**src/rtl/spi_frame_pkg.sv**
```systemverilog
// Shared types and frame geometry for the MySPI 32-bit register frame initiator.
package spi_frame_pkg;

  localparam int FRAME_BITS = 32;
  localparam int ADDR_W     = 15;
  localparam int DATA_W     = 16;
  localparam int WRITE_BIT  = 31;

  typedef enum logic [2:0] {
    S_Idle,
    S_Setup,
    S_Low,
    S_High,
    S_Hold,
    S_Gap
  } state_t;

  function automatic int max3(input int a, input int b, input int c);
    int m;
    m = (a > b) ? a : b;
    return (m > c) ? m : c;
  endfunction

endpackage

```
**src/rtl/sync_2ff.sv**
```systemverilog
// Two-flop synchronizer for a single asynchronous input bit.
module sync_2ff (
  input  logic theClock,
  input  logic theReset,
  input  logic d,
  output logic q
);

  logic meta;

  always_ff @(posedge theClock or posedge theReset) begin
    if (theReset) begin
      meta <= 1'b0;
      q    <= 1'b0;
    end else begin
      meta <= d;
      q    <= meta;
    end
  end

endmodule

```
**src/rtl/spi_frame_master.sv**
```systemverilog
// SPI mode-0 initiator issuing one 32-bit {W, ADDR, DATA} MySPI frame per accepted request,
// with a one-cycle response pulse carrying the 16 data bits shifted in.
module spi_frame_master
  import spi_frame_pkg::*;
#(
  parameter int HALF_PERIOD = 4,
  parameter int CS_SETUP    = 4,
  parameter int CS_GAP      = 4
) (
  input  logic              theClock,
  input  logic              theReset,
  input  logic              req_valid,
  output logic              req_ready,
  input  logic              req_write,
  input  logic [ADDR_W-1:0] req_addr,
  input  logic [DATA_W-1:0] req_wdata,
  output logic              rsp_valid,
  output logic [DATA_W-1:0] rsp_rdata,
  output logic              spi_clk,
  output logic              spi_cs,
  output logic              spi_sdo,
  input  logic              spi_sdi
);

  localparam int TMR_W = $clog2(max3(HALF_PERIOD, CS_SETUP, CS_GAP)) + 1;

  localparam logic [TMR_W-1:0] HP_LAST    = TMR_W'(HALF_PERIOD - 1);
  localparam logic [TMR_W-1:0] SETUP_LAST = TMR_W'(CS_SETUP - 1);
  localparam logic [TMR_W-1:0] GAP_LAST   = TMR_W'(CS_GAP - 1);
  localparam logic [4:0]       LAST_BIT   = 5'(FRAME_BITS - 1);

  // Below these limits the slave's SCLK synchronizer cannot follow the frame.
  if (HALF_PERIOD < 4 || CS_SETUP < 3 || CS_GAP < 2) begin : g_param_check
    $error("spi_frame_master: HALF_PERIOD>=4, CS_SETUP>=3, CS_GAP>=2 required");
  end

  state_t                  state;
  logic [TMR_W-1:0]        timer;
  logic [4:0]              bit_cnt;
  logic [FRAME_BITS-1:0]   tx;
  logic [DATA_W-1:0]       rx;
  logic                    sdi_s;

  sync_2ff u_sdi_sync (
    .theClock (theClock),
    .theReset (theReset),
    .d        (spi_sdi),
    .q        (sdi_s)
  );

  assign req_ready = (state == S_Idle);

  // NOTE: every register here, including the shift registers, is reset so that an abort
  // mid-frame leaves no stale bits visible on the pins or in the next response.
  always_ff @(posedge theClock or posedge theReset) begin
    if (theReset) begin
      state     <= S_Idle;
      timer     <= '0;
      bit_cnt   <= '0;
      tx        <= '0;
      rx        <= '0;
      spi_cs    <= 1'b1;
      spi_clk   <= 1'b0;
      spi_sdo   <= 1'b0;
      rsp_valid <= 1'b0;
      rsp_rdata <= '0;
    end else begin
      // NOTE: non-blocking throughout, so every branch reads the pre-edge values of tx/rx/timer.
      rsp_valid <= 1'b0;
      case (state)
        S_Idle: begin
          if (req_valid) begin
            tx      <= {req_write, req_addr, req_write ? req_wdata : DATA_W'(0)};
            spi_sdo <= req_write;
            spi_cs  <= 1'b0;
            spi_clk <= 1'b0;
            bit_cnt <= '0;
            timer   <= SETUP_LAST;
            state   <= S_Setup;
          end
        end

        S_Setup: begin
          if (timer == '0) begin
            timer <= HP_LAST;
            state <= S_Low;
          end else begin
            timer <= timer - 1'b1;
          end
        end

        S_Low: begin
          if (timer == '0) begin
            spi_clk <= 1'b1;
            timer   <= HP_LAST;
            state   <= S_High;
          end else begin
            timer <= timer - 1'b1;
          end
        end

        S_High: begin
          // Only the data phase returns meaningful MISO bits; the synchronizer has settled by now.
          if (timer == HP_LAST && bit_cnt[4]) begin
            rx <= {rx[DATA_W-2:0], sdi_s};
          end
          if (timer == '0) begin
            spi_clk <= 1'b0;
            tx      <= {tx[FRAME_BITS-2:0], 1'b0};
            spi_sdo <= tx[WRITE_BIT-1];
            bit_cnt <= bit_cnt + 1'b1;
            timer   <= HP_LAST;
            state   <= (bit_cnt == LAST_BIT) ? S_Hold : S_Low;
          end else begin
            timer <= timer - 1'b1;
          end
        end

        S_Hold: begin
          if (timer == '0) begin
            spi_cs    <= 1'b1;
            rsp_valid <= 1'b1;
            rsp_rdata <= rx;
            timer     <= GAP_LAST;
            state     <= S_Gap;
          end else begin
            timer <= timer - 1'b1;
          end
        end

        S_Gap: begin
          if (timer == '0) begin
            state <= S_Idle;
          end else begin
            timer <= timer - 1'b1;
          end
        end

        default: state <= S_Idle;
      endcase
    end
  end

endmodule

```
**config.mk**
```make
export PLATFORM = asap7
export DESIGN_NAME = spi_frame_master
export DESIGN_NICKNAME = d
export VERILOG_FILES = /design/src/rtl/spi_frame_pkg.sv /design/src/rtl/sync_2ff.sv /design/src/rtl/spi_frame_master.sv
export SDC_FILE = /design/constraint.sdc
export NUM_CORES = 1
export LEC_CHECK = 0
export BUFFER_PORTS_ARGS = -buffer_cell BUFx2_ASAP7_75t_R
export CORE_MARGIN = 1
export CORE_UTILIZATION = 40
export CORNER = TC
export CTS_CLUSTER_SIZE = 25
export DETAILED_ROUTE_END_ITERATION = 16
export PLACE_DENSITY = 0.62
export SYNTH_ARGS = -nofsm -noshare
export SYNTH_HDL_FRONTEND = slang
export SYNTH_SLANG_ARGS = --single-unit
```
**constraint.sdc**
```tcl
# times in ps, capacitances in fF
create_clock -name theClock -period 340 [get_ports theClock]
set_input_delay 17 -clock theClock [delete_from_list [all_inputs] [get_ports theClock]]
set_output_delay 17 -clock theClock [all_outputs]
set_load 10 [all_outputs]
```
After elaboration in Yosys (flattened, before gate mapping)
Cells that the tools add are included.
W data, S select, Z words.
- flip-flop bits (word level): 80
- output and inout bits: 21
- logic and storage cells: 72
- add/subtract/negate cells: 2
- eq/ne operators: 14
- muxes and demuxes: 29
- reduce and logical (&&, ||, !) cells: 15
- operators with widths (cell ; count):
    $mux W31 ; 2
    $pmux W31 S2 ; 1
    $mux W3 ; 10
    $pmux W3 S6 ; 1
    $mux W16 ; 1
    $ne A2 B2 Y1 const B ; 7
    $mux W5 ; 2
    $pmux W5 S2 ; 1
    $eq A3 B2 Y1 const B ; 3
    $pmux W3 S3 ; 1
    $reduce_and A3 Y1 ; 3
    $mux W1 ; 7
    $eq A3 B3 Y1 const B ; 2
    $logic_not A3 Y1 ; 2
    $reduce_and A6 Y1 ; 1
    $reduce_bool A3 Y1 ; 2
    $add A5 B1 Y5 const B ; 1
    $eq A5 B5 Y1 const B ; 1
    $pmux W1 S2 ; 2
    $reduce_and A2 Y1 ; 2
    $reduce_and A4 Y1 ; 1
    $reduce_bool A2 Y1 ; 2
    $reduce_or A4 Y1 ; 1
    $eq A3 B1 Y1 const B ; 1
    other kinds (3) ; 3

Depth between registers and ports, before layout
Gate-level depths: netlist of run 1.
- depth in word-level cells: 4
- depth in mapped cells: 8

Cells and area by module
A second synthesis of run 1 with hierarchy kept.
- cell total of the unflattened synthesis: 422
- area total of the unflattened synthesis: 61.644 µm²
- modules (own cells, without submodules) (module ; times used ; cells an instance ; area each (µm²)):
    spi_frame_master ; 1 ; 416 ; 60.624
    sync_2ff ; 1 ; 6 ; 1.021

Least setup slack after synthesis of run 1
Ideal clock, no wire load.
- kind: reg-to-reg
- start point: reg state[0]
- end point: reg tx[10]
- arrival: 256.0 ps
- data required time: 321.2 ps
- setup slack: 65.3 ps
- stages on the path, launching flop included: 9
- period minus slack after synthesis: 274.7 ps
- path through: DFFASRHQNx1 -> BUFx6f -> OR2x2 -> BUFx3 -> OA33x2 -> NAND2x2 -> BUFx6f -> BUFx6f -> OA21x2
- cells in the longest elaborated chain, start to end: 3
- RTL lines (item ; line ; source):
    start: declaration ; spi_frame_master.sv:37 ; state_t state;
    start signal: assignment ; spi_frame_master.sv:57 ; state <= S_Idle;
    start signal: assignment ; spi_frame_master.sv:79 ; state <= S_Setup;
    start signal: assignment ; spi_frame_master.sv:86 ; state <= S_Low;
    $eq A3 B2 Y1 or $logic_not A3 Y1 (tied branches) ; spi_frame_master.sv:70 ; case (state)
    $ne A2 B2 Y1 (no line) or $reduce_bool A2 Y1 (tied branches) ; - ;
    $reduce_and A3 Y1 (no line) ; - ;
    end signal: assignment ; spi_frame_master.sv:73 ; tx <= {req_write, req_addr, req_write ? req_wdata : DATA_W'(0)};
    end signal: assignment ; spi_frame_master.sv:109 ; tx <= {tx[FRAME_BITS-2:0], 1'b0};
    end: declaration ; spi_frame_master.sv:40 ; logic [FRAME_BITS-1:0] tx;
Several ways; a longest one is shown, not always the timed one.
A chain may end at the register's enable or synchronous reset.

Worst setup path after layout of run 1
- start point: reg state[2]
- end point: out req_ready
- cells in the longest elaborated chain, start to end: 1
- RTL lines (item ; line ; source):
    $logic_not A3 Y1 ; spi_frame_master.sv:51 ; assign req_ready = (state == S_Idle);
    end: declaration ; spi_frame_master.sv:13 ; output logic req_ready,
No other way between the ends.

==> impl_metrics.tcl, run 1 <==
set metrics [dict create \
    status "finished, final reports clean" \
    wl_m3_um 555 \
    drv_slew 0 \
    post-route-period-util_pct 87.8 \
    layout_min_cycle_time_ps 299 \
    final_nets 606 \
    hold_path_class "in2reg" \
    min_path_cells 4 \
    layout_setup_ws_ps 41.4 \
    first_pass_iters 4 \
    totalWireLength_um 1130 \
    synth_seq_cells 80 \
    cts_tree "done" \
    synthFlopType "DFFASRHQNx1" \
    area_delta_synth_final_pct 20.0 \
    grt_max_degree 45 \
    min_from "req_wdata[11]" \
    wl_per_cell_um 1.69 \
    drive_above_1_share_pct 32.7 \
    relSlewSlack_pct 66.4 \
    setup_violations 0 \
    clkLatencyLatePin_ps 64 \
    core_um2 150 \
    peakVddDrop_mv 1.81 \
    yosys-top-cells-area "DFFASRHQNx1 49%, OA21x2 8.6%, AOI21x1 6.6%" \
    tns_ps 0 \
    postCtsSetupRepairBufs 0 \
    rows 45 \
    gr-total-overflow 0 \
    ios 57 \
    ff2ff_path_depth 5 \
    yosys.area.top_type "DFFASRHQNx1" \
    root_buffer "BUFx4" \
    fmax_mhz 3350 \
    port_buffers 56 \
    startpoint_type "flip-flop" \
    r2r-start "state[0]" \
    fin_skew_ps 4.05 \
    cts.clk_slew.worst_paths_ps 25 \
    worstPathArrival_ps 282 \
    hold_path_end "tx[11]" \
    hold_viol 0 \
    end_kind "primary output" \
    synth_commonest_cells "80 x DFFASRHQNx1, 52 x OA21x2, 50 x INVx1, 35 x AOI21x1" \
    crit_fanout 16 \
    cts_max_level 3 \
    vias 4384 \
    start_util_pct 41.1 \
    die_area_um2 207 \
    numClockSinks 80 \
    route.antenna.remaining_nets 0 \
    drc_errors 0 \
    wl_m4_um 100 \
    dp_slack_ps 44.6 \
    syn_avg_cell_area_um2 0.147 \
    drt_iter0_drc 88 \
    worstPathRequired_ps 323 \
    ff2ff_setup_slack_ps 43 \
    crit_type "reg2out" \
    wl_m2_um 435 \
    die_h_um 14.4 \
    leakagePower_nw 60.4 \
    worst_pin_slew_ps 107 \
    reg2reg_to "tx[0]" \
    yosysWarnings 1 \
    via_per_inst 6.59 \
    synth_cell_types 29 \
    netlist.area_leader.share_pct 49.4 \
    grt_pass1_wl_um 1910 \
    maxCapViolations 0 \
    grt_use_total_pct 6.88 \
    yosysMostFrequentCell "DFFASRHQNx1" \
    syn_area_um2 61.4 \
    rsz0062_at_grt "no" \
    fillers 820 \
    seq_area_frac_synth_pct 49.4 \
    cts-resized-gates 0 \
    grt_pass1_vias 4136 \
    antenna_cells 0 \
    die_w_um 14.4 \
    clk_path_buf_depth 2 \
    power_density_nw_per_um2 5200 \
    hpwl_um 744 \
    gp_congestion 0.538 \
    async_flop_share_pct 100 \
    numCtsBuffers 9 \
    maxUsedRoutingLayer "M5" \
    syn_inst 418 \
]
critical path, stage by stage (launching register included):
cell and delay, ps:
DFFASRHQNx1 73, BUFx3 39, AND3x1 34, BUFx3 28
BUFx2 41
layout make-up:
| class | count | area [um^2] | share of cell area [%] |
|---|---|---|---|
| clock buffer | 12 | 1.47 | 2.00 |
| clock inverter | 4 | 0.306 | 0.415 |
| inverter | 50 | 2.20 | 2.99 |
| multi-input combinational | 252 | 25.8 | 35.0 |
| sequential | 80 | 30.3 | 41.1 |
| tap | 90 | 2.62 | 3.56 |
| tie | 80 | 3.50 | 4.75 |
| timing repair buffer | 97 | 7.48 | 10.1 |
kinds of logic after synthesis:
group           synth area share, %
compound gates                 25.7
flops                          49.4
other cells                  0.0712
simple gates                   16.3
buf+inv                        8.55
per-stage QoR:
stage	area (um^2)	cells	hold WS [ps]	utilization (%)	total power, mW
6_report	73.7	665	4.81	49.3	0.383
5_1_grt	73.7	665	1.29	49.3	0.398
4_1_cts	73.6	664	0.334	49.2	0.387
3_5_place_dp	70.1	624	22.6	46.9	0.202
3_3_place_gp	70.1	624	22.6	46.9	0.202
2_1_floorplan	64.9	497	6.62	-	0.192
state kept, by name, indices dropped and copies added (netlist names):
register	count
rsp_rdata	16
rsp_valid	1
rx	16
spi_clk	1
state	3
u_sdi_sync.q	1
bit_cnt	5
spi_cs	1
spi_sdo	1
tx	31
timer	3
u_sdi_sync.meta	1
routing by layer:
layer  vias to the layer above  GRT usage [%]
M7                           -              0
M6                           0              0
M5                           0           1.91
M4                          34           3.05
M3                         221           13.6
M2                        2457           15.2
M1                        1672              -
power breakdown:
| part | internal (mW) | switching (mW) |
|---|---|---|
| clock network | 0.0843 | 0.0972 |
| registers | 0.168 | 0.0000862 |
| logic | 0.0149 | 0.0188 |
| total | 0.267 | 0.116 |
how the worst max path moves through the flow:
stage | to | slack (ps) | from | cells past startpoint
finish | req_ready | 41 | state[2] | 4
global placement | tx[0] | 47 | state[0] | 5
floorplan | spi_cs | 17 | theReset | 1
global route | req_ready | 28 | state[2] | 4
detailed placement | tx[0] | 45 | state[0] | 5
CTS | req_ready | 39 | state[2] | 4
layout by cell type, fill, tap and decap left out, types with 13 or more instances in the layout:
cell and count:
TIEHIx1 80, OR3x1 21, AO21x1 22, AOI21x1 35
AND2x2 18, OAI21x1 16, AO32x1 15, BUFx2 81
BUFx3 13, DFFASRHQNx1 80, INVx1 49, AND4x1 19
OA21x2 52, NAND2x1 22
timing repair:
| action | 4_1_cts | 5_1_grt |
|---|---|---|
| endpoints found under the setup margin | 0 | 0 |
| endpoints found under the hold margin | 37 | 3 |
| hold buffers | 24 | 1 |
(Power assumes the default switching activity.)
==> run 2: changes to the inputs <==
CORE_UTILIZATION = 51   (was 40)
PLACE_DENSITY = 0.75   (was 0.62)
==> impl_metrics.tcl, run 2 (synthesis gave the netlist of run 1 again) <==
set metrics [dict create \
    status "finished, final reports clean" \
    drc_errors 0 \
    die_area_um2 168 \
    vias 4376 \
    drv_slew 0 \
    fmax_mhz 3280 \
    relSlewSlack_pct 62.5 \
    design_area_um2 73.4 \
    gr-total-overflow 0 \
    die_w_um 13.0 \
    startpoint_type "flip-flop" \
    hold_path_class "in2reg" \
    postCtsSetupRepairBufs 0 \
    peakVddDrop_mv 3.74 \
    wl_m3_um 550 \
    setup_violations 0 \
    cp_cell_sequence "NAND2x1 > OA33x2 > BUFx3 > AND5x1 > AO21x1" \
    port_buffers 56 \
    crit_type "reg2reg" \
    critical_path.top_delay_family "flip-flops" \
    rsz0062_at_grt "no" \
    grt_pass1_wl_um 1870 \
    wl_m4_um 110 \
    final_cell_mix "80 x DFFASRHQNx1, 80 x TIEHIx1, 79 x BUFx2" \
    cts-resized-gates 0 \
    place_area_um2 69.8 \
    start_util_pct 52.1 \
    maxCapViolations 0 \
    largestRegisters "tx x31, rsp_rdata x16, rx x16" \
    r2r-start "state[0]" \
    reg2reg_to "tx[0]" \
    grt_max_degree 38 \
    clkLatencyLatePin_ps 63 \
    grt_pass1_vias 4232 \
    root_buffer "BUFx4" \
    ios 57 \
    layout.cells.non_filler 653 \
    crit_fanout 32 \
    rows 40 \
    tns_ps 0 \
    ff2ff_setup_slack_ps 35 \
    largest-register "tx" \
    ff2ff_path_depth 5 \
    numCtsBuffers 9 \
    drive_above_1_share_pct 32.5 \
    via_per_inst 6.70 \
    die_h_um 13.0 \
    fin_skew_ps 4.89 \
    wl_per_cell_um 1.67 \
    cp-startpoint "state[0]" \
    largest_reg_flops 31 \
    gp_congestion 0.534 \
    core_um2 118 \
    place_inst 614 \
    power_density_nw_per_um2 5370 \
    cts_hold_buf 23 \
    worstPathArrival_ps 353 \
    layout_min_cycle_time_ps 305 \
    worstPathRequired_ps 388 \
    end_kind "flip-flop" \
    leakagePower_nw 60.5 \
    hold_ws_ps 4.24 \
    crit_buf_inv 1 \
    worst_path_max_delay_cell "DFFASRHQNx1" \
    hpwl_um 735 \
    clk_path_buf_depth 2 \
    crit_path_max_incr_delay_ps 96 \
    antenna_cells 0 \
    cts_max_level 3 \
    numClockSinks 80 \
    area_delta_synth_final_pct 19.5 \
    wl_m2_um 393 \
    hold_viol 0 \
    worst_pin_slew_ps 120 \
    post-route-period-util_pct 89.7 \
    grt_use_total_pct 8.31 \
    cp-endpoint "tx[0]" \
    first_pass_iters 4 \
    cts.clk_slew.worst_paths_ps 24 \
    cts_tree "done" \
    critical_path_depth 5 \
    final_nets 604 \
    drt_iter0_drc 72 \
    route.antenna.remaining_nets 0 \
    totalWireLength_um 1090 \
]
## run 2: cell types whose count changed in the layout (fill, tap and decap cells not counted), sizes merged
cell | previous run | this run
INV | 54 | 53
BUF | 109 | 108
## run 2: cell type report
type                    count  area [um^2]
clock buffers              13         1.68
clock inverters             3        0.248
fillers                   630         44.4
inverters                  50         2.20
multi-input cells         252         25.8
flip-flops and latches     80         30.3
well taps                  80         2.33
tie cells                  80         3.50
repair buffers             95         7.33
## run 2: power by group
part / internal (mW) / total [mW] / switching [mW]
clock: 0.0957 / 0.193 / 0.0971
combinational: 0.0146 / 0.0334 / 0.0188
sequential: 0.168 / 0.168 / 0.0000940
## run 2: per-stage QoR
step,util [%],power (mW),setup slack (ps)
2_1_floorplan,-,0.192,17.3
3_3_place_gp,59.3,0.202,48.0
3_5_place_dp,59.3,0.202,43.4
4_1_cts,62.3,0.395,41.4
5_1_grt,62.3,0.406,32.4
6_report,62.3,0.394,35.1
## run 2: tightest hold or removal path: stages
cell and delay, ps:
BUFx2 15, BUFx2 17, BUFx2 17, BUFx2 17
## run 2: worst min path at each step
stage	startpoint	endpoint	slack, ps	cells after the start
final	spi_sdi	u_sdi_sync.meta	4	4
after detailed placement	spi_sdi	u_sdi_sync.meta	23	1
after global routing	spi_sdi	u_sdi_sync.meta	2	4
after CTS	spi_sdi	u_sdi_sync.meta	3	4
after floorplan	spi_sdi	u_sdi_sync.meta	7	0
after global placement	spi_sdi	u_sdi_sync.meta	23	1
## run 2: metal layers
metal / track usage, % / share of wire [%]
M4: 2.25 / 10
M7: 0 / 0
M6: 0 / 0
M5: 2.84 / 3.4
M3: 17.1 / 50
M2: 18.6 / 36
==> run 3: changes to the inputs <==
CAP_MARGIN = 20   (was unset)
MAX_ROUTING_LAYER = M5   (was unset)
==> impl_metrics.tcl, run 3 (synthesis gave the netlist of run 1 again) <==
set metrics [dict create \
    drc_errors 0 \
    pwr-share-clk_pct 49.4 \
    grt_pass1_vias 4141 \
    layout_setup_ws_ps 32.4 \
    clkLatencyLatePin_ps 63 \
    numCtsBuffers 9 \
    hpwl_um 746 \
    totalWireLength_um 1070 \
    wl_m3_um 537 \
    layout_min_cycle_time_ps 308 \
    hold_viol 0 \
    hold_ws_ps 3.67 \
    worstPathRequired_ps 386 \
    drive_above_1_share_pct 32.5 \
    drt_iter0_drc 97 \
    cts-resized-gates 0 \
    final_cell_mix "80 x DFFASRHQNx1, 80 x TIEHIx1, 80 x BUFx2" \
    die_h_um 13.0 \
    grt_max_degree 37 \
    peakVddDrop_mv 4.00 \
    tns_ps 0 \
    vias 4390 \
    crit_type "reg2reg" \
    setup_violations 0 \
    grt_use_total_pct 10.8 \
    clk_path_buf_depth 2 \
    port_buffers 56 \
    sw_frac_of_total_pct 28.8 \
    leakagePower_nw 60.8 \
    rsz0062_at_grt "no" \
    crit_fanout 24 \
    fin_skew_ps 4.06 \
    largestRegisters "tx x31, rsp_rdata x16, rx x16" \
    end_kind "flip-flop" \
    maxCapViolations 0 \
    dp_slack_ps 36.5 \
    p_int_mw 0.283 \
    numClockSinks 80 \
    route.antenna.remaining_nets 0 \
    worst_pin_slew_ps 122 \
    gr-total-overflow 0 \
    startpoint_type "flip-flop" \
    first_pass_iters 3 \
    final_nets 604 \
    largest-register "tx" \
    p_seq_share_pct 42.2 \
    grt_pass1_wl_um 1860 \
    pwr-share-comb_pct 8.4 \
    gp_congestion 0.559 \
    cts_hold_buf 23 \
    cts.clk_slew.worst_paths_ps 25 \
    netSwitchingPower_mw 0.114 \
    antenna_cells 0 \
    relSlewSlack_pct 61.9 \
    start_util_pct 52.1 \
    fmax_mhz 3250 \
    largest_reg_flops 31 \
    hold_path_class "in2reg" \
    area_delta_synth_final_pct 19.7 \
    rows 40 \
    postCtsSetupRepairBufs 0 \
    drv_slew 0 \
    power_density_nw_per_um2 5410 \
    worstPathArrival_ps 354 \
    layout.cells.non_filler 653 \
    place_inst 614 \
    cts_max_level 3 \
    ios 57 \
    cts_tree "done" \
    post-route-period-util_pct 90.5 \
    die_area_um2 168 \
    wl_per_cell_um 1.64 \
    status "finished, final reports clean" \
    core_um2 118 \
    die_w_um 13.0 \
    via_per_inst 6.72 \
    wl_m4_um 96 \
    wl_m2_um 408 \
    root_buffer "BUFx4" \
]
## run 3: layout make-up
| class | instances | area, um^2 |
|---|---|---|
| fill | 611 | 44.3 |
| multi-input combinational | 252 | 25.8 |
| tie | 80 | 3.50 |
| inverter | 50 | 2.20 |
| sequential | 80 | 30.3 |
| clock buffer | 14 | 1.78 |
| tap | 80 | 2.33 |
| timing repair buffer | 95 | 7.39 |
| clock inverter | 2 | 0.204 |
## run 3: power groups by stage
stage                     sequential [mW]  clock (mW)  combinational, mW
after detailed placement            0.174           0             0.0287
after CTS                           0.168       0.198             0.0331
final                               0.168       0.196             0.0333
after global placement              0.174           0             0.0285
after global routing                0.168       0.207             0.0357
after floorplan                     0.174           0             0.0185
## run 3: stage by stage
stage / cell area (um^2) / utilization [%] / total power, mW
floorplan: 64.9 / - / 0.192
global placement: 69.9 / 59.3 / 0.202
detailed placement: 69.9 / 59.3 / 0.202
CTS: 73.5 / 62.4 / 0.399
global route: 73.5 / 62.4 / 0.411
finish: 73.5 / 62.4 / 0.398
## run 3: worst paths after layout
path | start | end | slack, ps | cells after the start
max in group asynchronous | theReset | tx[0] | 233 | 5
min reg2reg | u_sdi_sync.meta | u_sdi_sync.q | 47 | 1
max reg2reg | state[0] | tx[14] | 32 | 5
max | state[0] | tx[14] | 32 | 5
min in group asynchronous | theReset | rsp_rdata[5] | 12 | 4
min | spi_sdi | u_sdi_sync.meta | 4 | 4
## run 3: critical path, cell delays in order, from the launching register on
cell         delay (ps)
DFFASRHQNx1          96
OR2x2                38
OA33x2               46
NAND2x2              34
BUFx6f               38
OA21x2               31
## run 3: metal layers
layer,share of wire [%],GRT usage (%),vias up
M7,0,-,-
M5,2.6,2.25,0
M3,50,16.6,254
M4,9.0,2.30,33
M2,38,19.5,2435
M6,0,-,0
M1,-,-,1668
